**src/rtl/result_collector.sv**
```systemverilog
// Result collector: small FIFO of signed result words plus running
// count/sum/min/max statistics over every accepted word.
module result_collector #(
  parameter int DEPTH = 4,
  parameter int SUM_W = 40
) (
  input  logic                     clk,
  input  logic                     rst,
  input  logic                     in_valid,
  output logic                     in_ready,
  input  logic [31:0]              y,
  input  logic                     clear,
  output logic                     drain_valid,
  input  logic                     drain_ready,
  output logic [31:0]              drain_data,
  output logic [$clog2(DEPTH):0]   level,
  output logic [15:0]              count,
  output logic [SUM_W-1:0]         sum,
  output logic [31:0]              min_y,
  output logic [31:0]              max_y,
  output logic                     stat_valid
);

  localparam int AW = $clog2(DEPTH);
  localparam int LW = AW + 1;

  logic [31:0]    mem [DEPTH];
  logic [AW-1:0]  wr_ptr;
  logic [AW-1:0]  rd_ptr;
  logic           push;
  logic           pop;
  logic [LW-1:0]  level_nxt;
  logic [SUM_W-1:0] y_ext;
  logic           fresh;

  assign push        = in_valid & in_ready;
  assign pop         = drain_valid & drain_ready;
  assign drain_valid = (level != '0);
  assign drain_data  = mem[rd_ptr];
  assign level_nxt   = level + LW'(push) - LW'(pop);
  assign y_ext       = {{(SUM_W-32){y[31]}}, y};
  assign fresh       = clear | ~stat_valid;

  // in_ready is registered from the next occupancy, so a pop never
  // opens a push slot in the same cycle.
  always_ff @(posedge clk or negedge rst) begin
    if (!rst) begin
      wr_ptr   <= '0;
      rd_ptr   <= '0;
      level    <= '0;
      in_ready <= 1'b0;
      for (int i = 0; i < DEPTH; i++) mem[i] <= '0;
    end else begin
      if (push) begin
        mem[wr_ptr] <= y;
        wr_ptr      <= wr_ptr + AW'(1);
      end
      if (pop) rd_ptr <= rd_ptr + AW'(1);
      level    <= level_nxt;
      in_ready <= (level_nxt != LW'(DEPTH));
    end
  end

  always_ff @(posedge clk or negedge rst) begin
    if (!rst) begin
      count      <= '0;
      sum        <= '0;
      min_y      <= '0;
      max_y      <= '0;
      stat_valid <= 1'b0;
    end else if (push) begin
      stat_valid <= 1'b1;
      if (fresh) begin
        count <= 16'd1;
        sum   <= y_ext;
        min_y <= y;
        max_y <= y;
      end else begin
        count <= count + 16'd1;
        sum   <= sum + y_ext;
        if ($signed(y) < $signed(min_y)) min_y <= y;
        if ($signed(y) > $signed(max_y)) max_y <= y;
      end
    end else if (clear) begin
      count      <= '0;
      sum        <= '0;
      min_y      <= '0;
      max_y      <= '0;
      stat_valid <= 1'b0;
    end
  end

endmodule

```
**config.mk**
```make
export PLATFORM = ihp-sg13g2
export DESIGN_NAME = result_collector
export DESIGN_NICKNAME = d
export VERILOG_FILES = /design/src/rtl/result_collector.sv
export SDC_FILE = /design/constraint.sdc
export NUM_CORES = 1
export LEC_CHECK = 0
export CORE_MARGIN = 30
export CORE_UTILIZATION = 40
export CTS_BUF_LIST = sg13g2_buf_4
export DETAILED_ROUTE_END_ITERATION = 8
export DONT_BUFFER_PORTS = 1
export HOLD_SLACK_MARGIN = 0.15
export PLACE_DENSITY = 0.62
export SETUP_SLACK_MARGIN = 0.05
export SKIP_CTS_REPAIR_TIMING = 1
export SYNTH_ARGS = -nofsm -noshare
export SYNTH_HDL_FRONTEND = slang
export SYNTH_SLANG_ARGS = --single-unit
```
**constraint.sdc**
```tcl
create_clock -name clk -period 2.1 [get_ports clk]
set_input_delay 0.525 -clock clk [delete_from_list [all_inputs] [get_ports clk]]
set_output_delay 0.525 -clock clk [all_outputs]
set_load 0.005 [all_outputs]
```
# [Word level (Yosys, flattened, before mapping)]
# Index checks and enable logic that the tools add are counted.
[totals] ff_bits=257 input_bits=37 output_inout_bits=158 word_cells=59
[op_classes] add_sub_neg=6 n_lt_le_gt_ge=5 eq_ne=3 mux=21 bitwise_logic=6 n_reduce_logical=5
[ops] cell="32-bit two-way mux" n=10
[ops] cell="128-bit bitwise mux" n=1
[ops] cell="40-bit two-way mux" n=3
[ops] cell="32-bit binary-select mux with 2-bit select" n=1
[ops] cell="32-bit demux with 2-bit select" n=1
[ops] cell="16-bit two-way mux" n=3
[ops] cell="40-bit adder" n=1
[ops] cell="32-bit greater-than comparator" n=1
[ops] cell="32-bit < comparator" n=1
[ops] cell="16-bit by 1-bit adder with 16-bit output (second input constant)" n=1
[ops] cell="3-bit greater-or-equal comparator (second input constant)" n=2
[ops] cell="3-bit by 1-bit inequality test with 1-bit output (second input constant)" n=2
[ops] cell="2-bit NOT with 3-bit output" n=2
[ops] cell="2-bit by 1-bit adder with 2-bit output (second input constant)" n=2
[ops] cell="2-bit AND reduction" n=2
[ops] cell="3-bit by 1-bit adder with 3-bit output" n=1
[ops] cell="3-bit by 1-bit < comparator with 1-bit output (second input constant)" n=1
[ops] cell="3-bit inequality test (second input constant)" n=1
[ops] cell="3-bit nonzero test" n=1
[ops] cell="3-bit by 1-bit subtractor with 3-bit output" n=1
[ops] cell="1-bit bitwise AND" n=2
[ops] cell="1-bit two-way mux" n=2
[ops] cell="2-bit nonzero test" n=1
[ops] cell="1-bit logical AND" n=1
[ops] cell="2 further kinds" n=2

# [Logic depth before layout (Yosys ltp)]
# Gate-level depths: netlist (run 1).
[depth] word_depth=6 ltp_mapped=16 ltp_nobuf=10

# [Worst setup path after synthesis (run 1)]
# No wires, ideal clock.
[synth_timing] path_type="input-to-reg" start="input port y[2]" end="register sum[36]" setup_ps=126 arrival_time_ps=2088 required_time_ps=1974 path_slack_ps=-114 cell_stages=14 path_buffers=4 path_cell_list="buf_8 > a221oi_1 > nor4_2 > a221oi_1 > a22oi_1 > buf_4 > a221oi_1 > nand4_1 > and2_2 > buf_16 > buf_16 > or3_1 > a22oi_1 > o21ai_1"
[synth_between] elab_chain_len=3
[synth_lines] item="start: declaration" line="11" text="input logic [31:0] y,"
[synth_lines] item="40-bit adder" line="80" text="sum <= sum + y_ext;"
[synth_lines] item="40-bit two-way mux" line="73" text="if (fresh) begin"
[synth_lines] item="40-bit two-way mux" line="71" text="end else if (push) begin"
[synth_lines] item="end signal: assignment" line="75" text="sum <= y_ext;"
[synth_lines] item="end signal: assignment" line="80"
[synth_lines] item="end: declaration" line="18" text="output logic [SUM_W-1:0] sum,"
# Every way passes these cells.
# A chain may end at the register's enable or synchronous reset.

# [Worst setup path in the final report (run 1)]
[layout_timing] start="register sum[0]" end="register sum[32]"
[layout_between] elab_chain_len=3
[layout_lines] item="40-bit adder" line="80"
[layout_lines] item="40-bit two-way mux" line="73"
[layout_lines] item="40-bit two-way mux" line="71"
# Every way passes these cells.

==> reports/qor.yml, run 1 <==
worst_setup_path:
  reg2regPathDepth: 13
  slowest_stage: "dfrbpq_2"
  reg2reg_to: "sum[32]$_DFFE_PN0P_"
  worstPathBufferInverterCount: 3
  critPathCapture: "sum[32]$_DFFE_PN0P_"
  path_depth: 13
  r2r-start: "sum[0]$_DFFE_PN0P_"
  arrival_ps: 2440
  worstSetupPathType: "flop to flop"
  crit_start: "sum[0]$_DFFE_PN0P_"
  cp-start-kind: "flop"
  required_ps: 2440
  crit_chain: "a221oi_1 > nor4_2 > a221oi_1 > a22oi_1 > buf_8 > a221oi_1 > buf_2 > nand4_1 > and2_2 > buf_1 > o21ai_1 > a21o_2 > a21o_1"
  end_kind: "flop"
  crit_top_cell: "a221oi_1"
  cpLargestDelayFamily: "compound AO/OA/AOI/OAI gates"
  cp_max_fo: 5
  r2r_slack_ps: -7
  cp_slowest_stage_delay_ps: 210
synthesis:
  synth_seq_cells: 257
  yosysWarnings: 1
  synth_fp_nets: 2076
  synthSimpleGateAreaFrac: 0.2061
  syn_area_per_cell_um2: 15.13
  yosys.area_share.xor_xnor: 0.02353
  synth_comb_area_leader: "simple AND/OR/NAND/NOR gates"
  synthMuxAreaShare: 0.1084
  synth_top_area_cell: "dfrbpq_1"
  synth_ff_type: "dfrbpq_1"
  ys_seq_area_frac: 0.4082
  syn_area_um2: 30850
  synth-compound-area-share: 0.1584
  syn_inst: 2039
  netlist_top_cells_area: "dfrbpq_1 41%, o21ai_1 7.5%, mux2_1 6.9%"
  synth.top_cell.area_share: 0.4082
  yosysUniqueCellTypes: 38
floorplanning:
  row_count: 73
  coreArea_um2: 76560
  die_h_um: 337.7
  initial_core_util: 0.4029
  dieArea_um2: 114000
  io_pins: 195
  nWellTaps: 0
  die_w_um: 337.7
detailed_routing:
  ant_nets: 0
  wl_metal2_mm: 41.79
  wl_per_cell_um: 38.85
  drtIter0Drc: 1141
  metal4_wirelength_mm: 4.678
  drc: 0
  routed_wl_mm: 87.53
  via_count: 16149
  routed_via_density: 7.168
  drtPass1Iterations: 5
  wl_metal3_mm: 40.96
grt:
  grt_overflow: 0
  antenna_found_initial: 0
  grt_first_pass_wirelength_mm: 124.6
  grt_pass1_vias: 15588
  grt_max_degree: 258
  grt_usage: 0.09636
clock_tree:
  ctsLongestPathBuffers: 3
  clk_pin_slew_ps: 50
  ctsHtreeMaxLevel: 3
  clock_latency_ps: 450
  cts-root-buf: "buf_4"
  cts_sinks: 257
  numCtsBuffers: 58
  cts_tree: "built"
timing:
  drv_fanout: 0
  tightest_slew_ps: 553.9
  timing.fmax_mhz: 474.5
  slew_violations: 0
  period_needed_ps: 2107
  fin_crit_sh: 1.003
  final-hold-violation-count: 0
  slew_headroom: 0.7791
  finalWorstSetupSlack_ps: -7.315
  setup_violations: 1
  finalClockSkew_ps: 34.59
  rsz0062_at_grt: "true"
power_and_ir_drop:
  p_int_w: 0.01342
  p_sw_frac: 0.2988
  power_w: 0.01914
  p_per_area_nw_per_um2: 569.3
  p_switching_w: 0.005717
  irDropWorstVdd_v: 0.009771
  power_frac_comb: 0.333
  power.leakage_nw: 2850
  seq_power_share: 0.530
  power_frac_clock: 0.137
place:
  port_buffers: 0
  gp_routability_congestion: 0.5274
  post-dp-hpwl_mm: 65.56
  pre_cts_ws_ps: -256.7
  placed_cells: 2117
finish:
  final_common_cell: "buf_1"
  final_cells: 2253
  area_delta_synth_final_pct: 8.952
  antenna_cells: 0
  final_nets: 2250
  drive_above_1_share: 0.1074
  num-fill-cells: 4662
  final_cell_mix: "263 x buf_1, 254 x o21ai_1, 238 x dfrbpq_1"
min_path:
  min_path_type: "input pin to flop"
run_status:
  status: "complete, but fails checks"
  failed_checks: "negative setup slack"
flow_run:
  cap_violations: 0
-- Yosys cell counts (2+ instances only) --
| library cell | number |
|---|---|
| mux4_1 | 32 |
| nand4_1 | 55 |
| buf_2 | 50 |
| nand2_1 | 139 |
| buf_8 | 3 |
| or3_1 | 6 |
| nand2b_1 | 38 |
| a221oi_1 | 29 |
| nor2_2 | 2 |
| and4_1 | 5 |
| a21o_1 | 50 |
| nor3_2 | 2 |
| a21oi_2 | 3 |
| mux2_1 | 117 |
| nor2_1 | 133 |
| dfrbpq_1 | 257 |
| nor3_1 | 78 |
| nand3b_1 | 9 |
| and3_1 | 11 |
| buf_16 | 3 |
| inv_1 | 105 |
| buf_4 | 18 |
| buf_1 | 199 |
| o21ai_1 | 254 |
| nand3_1 | 139 |
| nor2b_1 | 17 |
| a22oi_1 | 80 |
| a21oi_1 | 66 |
| or4_1 | 4 |
| xor2_1 | 30 |
| nor4_1 | 19 |
| and2_1 | 52 |
| xnor2_1 | 20 |
| or2_1 | 10 |
-- stage by stage --
step	utilization	hold WS (ps)	TNS, ps	instance area, um^2
floorplan	-	262.5	-577.4	30960
global placement	0.4150	275.2	-9458	31770
detailed placement	0.4150	279.4	-11670	31770
CTS	0.4303	159.2	-445.6	32950
global route	0.4390	149.9	-748.8	33610
finish	0.4390	172.0	-7.315	33610
-- routing by layer --
metal   track usage  up-vias  part of all wire
Metal5            0        -            0.0011
Metal4     0.003510        6             0.053
Metal3       0.1621      679              0.47
Metal2       0.2262     7734              0.48
Metal1            -     7730                 -
-- state kept, by name, summed over array words and instances (netlist names), 2 cells and up --
| signal | count |
|---|---|
| level | 3 |
| max_y | 32 |
| rd_ptr | 2 |
| count | 16 |
| min_y | 32 |
| wr_ptr | 2 |
| sum | 40 |
| mem | 128 |
-- worst register-to-register path, stage by stage (launching register included) --
cell and delay, ps:
dfrbpq_2 210, a221oi_1 170, nor4_2 90, a221oi_1 210
a22oi_1 190, buf_8 130, a221oi_1 130, buf_2 130
nand4_1 130, and2_2 160, buf_1 90, o21ai_1 130
a21o_2 140, a21o_1 100
-- layout make-up --
type	count	area (um^2)	area share
Clock buffer	65	943.5	0.02807
Clock inverter	35	230.4	0.006856
Inverter	106	580.6	0.01727
Multi-Input combinational cell	1403	15430	0.4590
Sequential cell	257	12620	0.3756
Timing Repair Buffer	387	3805	0.1132
-- worst min path at each step --
stage	start	to	slack, ps	cells after the start
3_5_place_dp	mem[15]$_DFFE_PN0P_	mem[15]$_DFFE_PN0P_	280	2
2_1_floorplan	mem[10]$_DFFE_PN0P_	mem[10]$_DFFE_PN0P_	260	2
3_3_place_gp	mem[15]$_DFFE_PN0P_	mem[15]$_DFFE_PN0P_	280	2
6_report	clear	sum[31]$_DFFE_PN0P_	170	1
5_1_grt	y[2]	mem[66]$_DFFE_PN0P_	150	1
4_1_cts	y[28]	min_y[28]$_DFFE_PN0P_	160	2
-- kinds of logic after synthesis --
| family | count (synthesis) |
|---|---|
| and+or+nand+nor | 721 |
| AOI/OAI and AO/OA | 483 |
| buffers and inverters | 379 |
| DFF | 257 |
| muxes | 149 |
| xor gates and xnor gates | 50 |
-- power groups by stage --
stage | Sequential, W | Combinational, W | Clock, W
finish | 0.0101 | 0.00638 | 0.00262
global route | 0.0104 | 0.00698 | 0.00285
CTS | 0.0101 | 0.00626 | 0.00261
detailed placement | 0.0102 | 0.00623 | 0
global placement | 0.0102 | 0.00611 | 0
floorplan | 0.00959 | 0.00469 | 0
Power figures use the tool's default switching activity.
==> run 2: changes to the inputs <==
--- a/config.mk
+++ b/config.mk
@@ -12,8 +12,10 @@
 export DONT_BUFFER_PORTS = 1
 export HOLD_SLACK_MARGIN = 0.15
 export PLACE_DENSITY = 0.62
+export REMOVE_ABC_BUFFERS = 1
 export SETUP_SLACK_MARGIN = 0.05
 export SKIP_CTS_REPAIR_TIMING = 1
+export SKIP_LAST_GASP = 1
 export SYNTH_ARGS = -nofsm -noshare
 export SYNTH_HDL_FRONTEND = slang
 export SYNTH_SLANG_ARGS = --single-unit
==> run 2 against run 1 <==
The run now ends clean; sequential power barely moved; die area did not move; critical path depth fell by 2; global-route usage fell by 0.096 points; maximum frequency rose by 3.4%; first-iteration DRC count fell by 3.8%; non-clock buffer count fell by 6; sequential share of layout area rose by 0.51 points; hold slack improved by 13 ps.
==> reports/qor.yml, run 2 (same netlist as run 1, synthesis figures left out) <==
place:
  post-dp-hpwl_mm: 65.58  # about the same
  port_buffers: 0  # unchanged
  gp_routability_congestion: 0.5329  # +1.0%
  dpl_cell_area_um2: 31590  # -0.58%
worst_setup_path:
  worstSetupPathType: "flop to flop"
  arrival_ps: 2330  # -110 ps
  cp_max_fo: 8  # +3
  reg2regPathDepth: 11  # -2
  end_kind: "flop"
  cp-start-kind: "flop"
  required_ps: 2390  # -50 ps
grt:
  grt_pass1_vias: 15516  # -0.46%
  antenna_found_initial: 0  # unchanged
  grt_overflow: 0  # unchanged
  grt_max_degree: 258  # unchanged
  grt_usage: 0.09540  # -0.0009638
  grt_first_pass_wirelength_mm: 123.6  # -0.83%
timing:
  final-hold-violation-count: 0  # unchanged
  fin_crit_sh: 0.9708  # -0.03264
  finalClockSkew_ps: 27.57  # -7.020 ps
  tightest_slew_ps: 608.4  # +54.41 ps
  whs_ps: 185.0  # +13.02 ps
  timing.fmax_mhz: 490.5  # +3.4%
  period_needed_ps: 2039  # -68.54 ps
  drv_fanout: 0  # unchanged
  slew_headroom: 0.7574  # -0.02170
  setup-tns-final_ps: 0  # +7.315 ps
  setup_violations: 0  # -1
  rsz0062_at_grt: "true"
  slew_violations: 0  # unchanged
finish:
  regMostFlops: "mem"
  drive_above_1_share: 0.09741  # -0.01000
  area_delta_synth_final_pct: 7.405
  stdcell_area_um2: 33130  # -1.4%
  final_common_cell: "buf_1"
  largestRegisters: "mem x128, sum x40"
  final_cell_mix: "279 x buf_1, 254 x o21ai_1, 243 x dfrbpq_1"
  final_nets: 2244  # -0.27%
  largest_reg_flops: 128  # unchanged
  utilization: 0.4328  # -0.006233
  antenna_cells: 0  # unchanged
floorplanning:
  die_w_um: 337.7  # unchanged
  dieArea_um2: 114000  # unchanged
  nWellTaps: 0  # unchanged
  initial_core_util: 0.4029  # unchanged
  io_pins: 195  # unchanged
  die_h_um: 337.7  # unchanged
  coreArea_um2: 76560  # unchanged
  row_count: 73  # unchanged
clock_tree:
  cts-root-buf: "buf_4"
  clock_latency_ps: 440  # about the same
  ctsLongestPathBuffers: 3  # unchanged
  cts_tree: "built"
  cts_sinks: 257  # unchanged
  clk_pin_slew_ps: 50  # about the same
  ctsHtreeMaxLevel: 3  # unchanged
  numCtsBuffers: 58  # unchanged
detailed_routing:
  metal4_wirelength_mm: 5.713  # +22%
  wl_metal3_mm: 39.19  # -4.3%
  routed_wl_mm: 85.65  # -2.1%
  wl_per_cell_um: 38.27  # -1.5%
  via_count: 16058  # -0.56%
  drc: 0  # unchanged
  drtPass1Iterations: 5  # unchanged
  ant_nets: 0  # unchanged
  routed_via_density: 7.175  # +0.10%
  wl_metal2_mm: 40.67  # -2.7%
  drtIter0Drc: 1098  # -3.8%
min_path:
  hold_path_depth: 1  # unchanged
  min_path_type: "input pin to flop"
run_status:
  status: "finished clean"
power_and_ir_drop:
  irDropWorstVdd_v: 0.006816  # -30%
  p_per_area_nw_per_um2: 572.8  # +0.60%
  power.leakage_nw: 2878  # +1.0%
flow_run:
  cap_violations: 0  # unchanged
-- run 2: cell types whose count changed in the layout (fill, tap and decap cells not counted), moves of 4 or more --
cell	change
buf_1	+16
buf_8	-13
dlygate4sd3_1	-8
inv_2	-7
dfrbpq_1	+5
dfrbpq_2	-5
buf_2	+4
-- run 2: final cells by class --
class,count,area (um^2)
fillers,4653,43420
repair buffers,381,3386
clock buffers,65,943.5
clock inverters,26,174.2
flip-flops and latches,257,12620
inverters,106,580.6
multi-input cells,1403,15430
-- run 2: stage by stage --
stage               cells  worst slack, ps  power [W]
floorplan            1766            -2384    0.01400
global placement     2127           -619.9    0.01628
detailed placement   2128           -564.7    0.01644
CTS                  2219           -314.7    0.01893
global route         2238           -69.87    0.02001
finish               2238            61.22    0.01898
-- run 2: power by group --
group | switching [W] | internal (W) | total [W]
combinational | 0.00325 | 0.00310 | 0.00635
sequential | 0.00102 | 0.00905 | 0.0101
clock | 0.00136 | 0.00119 | 0.00255
-- run 2: final timing paths --
| path | startpoint | slack [ps] | end |
|---|---|---|---|
| min in group asynchronous | rst | 260 | count[14]$_DFFE_PN0P_ |
| max in group asynchronous | rst | 1410 | mem[43]$_DFFE_PN0P_ |
| hold reg to reg | mem[20]$_DFFE_PN0P_ | 290 | mem[20]$_DFFE_PN0P_ |
| hold / removal | clear | 180 | sum[31]$_DFFE_PN0P_ |
| setup / recovery | min_y[16]$_DFFE_PN0P_ | 60 | min_y[21]$_DFFE_PN0P_ |
| setup reg to reg | min_y[16]$_DFFE_PN0P_ | 60 | min_y[21]$_DFFE_PN0P_ |
-- run 2: critical path, stage by stage (launching register included) --
cell      delay [ps]
dfrbpq_2         230
xor2_1           120
nor4_2           210
nand4_1          210
nor4_2           170
nand2_1          130
a221oi_1         140
o21ai_1          150
and2_1           120
and3_2           200
buf_8            130
o21ai_1           90
-- run 2: metal layers --
metal,share of wire,track usage
Metal3,0.46,0.1577
Metal4,0.067,0.007505
Metal2,0.47,0.2234
Metal5,0.00088,0
==> run 3: changes to the inputs <==
--- a/config.mk
+++ b/config.mk
@@ -6,12 +6,12 @@
 export NUM_CORES = 1
 export LEC_CHECK = 0
 export CORE_MARGIN = 30
-export CORE_UTILIZATION = 40
+export CORE_UTILIZATION = 45
 export CTS_BUF_LIST = sg13g2_buf_4
 export DETAILED_ROUTE_END_ITERATION = 8
 export DONT_BUFFER_PORTS = 1
 export HOLD_SLACK_MARGIN = 0.15
-export PLACE_DENSITY = 0.62
+export PLACE_DENSITY = 0.67
 export REMOVE_ABC_BUFFERS = 1
 export SETUP_SLACK_MARGIN = 0.05
 export SKIP_CTS_REPAIR_TIMING = 1
==> run 3 against run 2 <==
The run now ends with negative setup slack unresolved; clock-buffer cell count down 8; clock power is 6% lower; sequential cell count did not move; non-clock buffer count down 1; sequential share of layout area about the same; final area about the same; combinational power about the same; via count up 0.92%; critical path depth up 5; critical path type unchanged; largest cell class unchanged; largest power group unchanged; highest routed layer unchanged.
==> reports/qor.yml, run 3 (same netlist as run 1, synthesis figures left out) <==
floorplanning:
  die_w_um: 321.8  # -4.7%
  row_count: 69  # -5.5%
  nWellTaps: 0  # unchanged
  coreArea_um2: 68110  # -11%
  die_h_um: 321.8  # -4.7%
  dieArea_um2: 103600  # -9.2%
  io_pins: 195  # unchanged
  initial_core_util: 0.4530  # +0.05000
power_and_ir_drop:
  power_w: 0.01886  # -0.61%
  power.leakage_nw: 2353  # -18%
  p_per_area_nw_per_um2: 568.8  # -0.69%
  irDropWorstVdd_v: 0.007493  # +9.9%
finish:
  regMostFlops: "mem"
  register_area_um2: 12630  # +0.10%
  largest_reg_flops: 128  # unchanged
  num-fill-cells: 3991  # -14%
  final_nets: 2241  # -0.13%
  drive_above_1_share: 0.1037  # +0.006272
  final_common_cell: "buf_1"
  multi_input_area_um2: 15440  # about the same
  antenna_cells: 0  # unchanged
  final_cells: 2228  # -0.45%
  area_delta_synth_final_pct: 7.487  # about the same
  largestRegisters: "mem x128, sum x40"
  final_cell_mix: "270 x buf_1, 254 x o21ai_1, 236 x dfrbpq_1"
detailed_routing:
  drc: 0  # unchanged
  wl_per_cell_um: 37.50  # -2.0%
  drtPass1Iterations: 6  # +1
  via_count: 16206  # +0.92%
  wl_metal3_mm: 37.37  # -4.6%
  ant_nets: 0  # unchanged
  routed_via_density: 7.274  # +1.4%
  routed_wl_mm: 83.56  # -2.4%
  metal4_wirelength_mm: 5.662  # -0.89%
  maxUsedRoutingLayer: "Metal5"
  drtIter0Drc: 1214  # +11%
  wl_metal2_mm: 40.21  # -1.1%
worst_setup_path:
  cp-start-kind: "flop"
  arrival_ps: 2430  # +100 ps
  end_kind: "flop"
  crit_start: "sum[2]$_DFFE_PN0P_"
  cp_max_fo: 7  # -1
  r2r-start: "sum[2]$_DFFE_PN0P_"
  worstSetupPathType: "flop to flop"
  critPathCapture: "sum[39]$_DFFE_PN0P_"
  reg2reg_to: "sum[39]$_DFFE_PN0P_"
  required_ps: 2390  # about the same
  r2r_slack_ps: -40  # -100 ps
  reg2regPathDepth: 16  # +5
clock_tree:
  ctsLongestPathBuffers: 3  # unchanged
  numCtsBuffers: 56  # -3.4%
  cts_tree: "built"
  clk_pin_slew_ps: 50  # about the same
  clock_latency_ps: 430  # about the same
  ctsHtreeMaxLevel: 3  # unchanged
  cts-root-buf: "buf_4"
  cts_sinks: 257  # unchanged
place:
  pre_cts_ws_ps: -474.2  # +90.50 ps
  port_buffers: 0  # unchanged
  post-dp-hpwl_mm: 63.36  # -3.4%
  placed_cells: 2117  # -0.52%
  gp_routability_congestion: 0.5386  # +1.1%
timing:
  timing.fmax_mhz: 468.0  # -4.6%
  tightest_slew_ps: 590.8  # -17.60 ps
  slew_violations: 0  # unchanged
  whs_ps: 203.0  # +18.04 ps
  finalWorstSetupSlack_ps: -36.78  # -98.00 ps
  period_needed_ps: 2137  # +98.00 ps
  rsz0062_at_grt: "true"
  setup_violations: 5  # +5
  slew_headroom: 0.7644  # +0.007020
  drv_fanout: 0  # unchanged
  finalClockSkew_ps: 35.24  # +7.670 ps
  final-hold-violation-count: 0  # unchanged
  fin_crit_sh: 1.018  # +0.04667
grt:
  grt_overflow: 0  # unchanged
  grt_first_pass_wirelength_mm: 120.8  # -2.2%
  grt_usage: 0.1017  # +0.006315
  antenna_found_initial: 0  # unchanged
  grt_max_degree: 258  # unchanged
  grt_pass1_vias: 15383  # -0.86%
flow_run:
  cap_violations: 0  # unchanged
min_path:
  min_path_type: "input pin to flop"
run_status:
  failed_checks: "negative setup slack"
  status: "complete, but fails checks"
-- run 3: stage by stage --
| stage | setup TNS (ps) | instance area, um^2 | utilization |
|---|---|---|---|
| after detailed placement | -27560 | 31590 | 0.4638 |
| after global placement | -26760 | 31590 | 0.4638 |
| after global routing | -1047 | 33160 | 0.4869 |
| final | -101.7 | 33160 | 0.4869 |
| after CTS | -5565 | 32590 | 0.4786 |
| after floorplan | -377820 | 28480 | - |
-- run 3: cell type report --
class	count	area share
multi-input cells	1403	0.4658
flip-flops and latches	257	0.3808
repair buffers	380	0.1057
clock buffers	57	0.02495
inverters	106	0.01746
clock inverters	25	0.005253
-- run 3: worst min-delay path by stage --
stage                                    from               endpoint  slack, ps  depth (start not counted)
after floorplan           mem[10]$_DFFE_PN0P_    mem[10]$_DFFE_PN0P_        260                          2
after global placement     mem[9]$_DFFE_PN0P_     mem[9]$_DFFE_PN0P_        280                          2
after detailed placement  mem[18]$_DFFE_PN0P_    mem[18]$_DFFE_PN0P_        280                          2
after CTS                                y[6]     sum[6]$_DFFE_PN0P_        190                          2
after global routing                    y[14]  min_y[14]$_DFFE_PN0P_        160                          2
final                                   y[25]    sum[25]$_DFFE_PN0P_        200                          2
-- run 3: critical path, stage by stage, from the launching register on --
cell      delay [ps]
dfrbpq_2         210
buf_2             90
nor2_1            40
nor4_2           200
a221oi_1         120
buf_2            120
a22oi_1          130
buf_8            120
buf_8             70
a21oi_2           50
a221oi_1         210
o21ai_1          120
buf_2            130
buf_1             80
a221oi_1         140
o21ai_1          110
nand4_1           60
-- run 3: power by group --
part	internal (W)	total (W)	switching (W)
Clock	0.00105	0.00240	0.00134
Sequential	0.00906	0.0101	0.00105
Combinational	0.00316	0.00636	0.00320
-- run 3: metal layers --
metal,GRT usage,vias up
Metal1,-,7703
Metal2,0.2462,7713
Metal3,0.1632,764
Metal4,0.004927,26
Metal5,0.001026,-
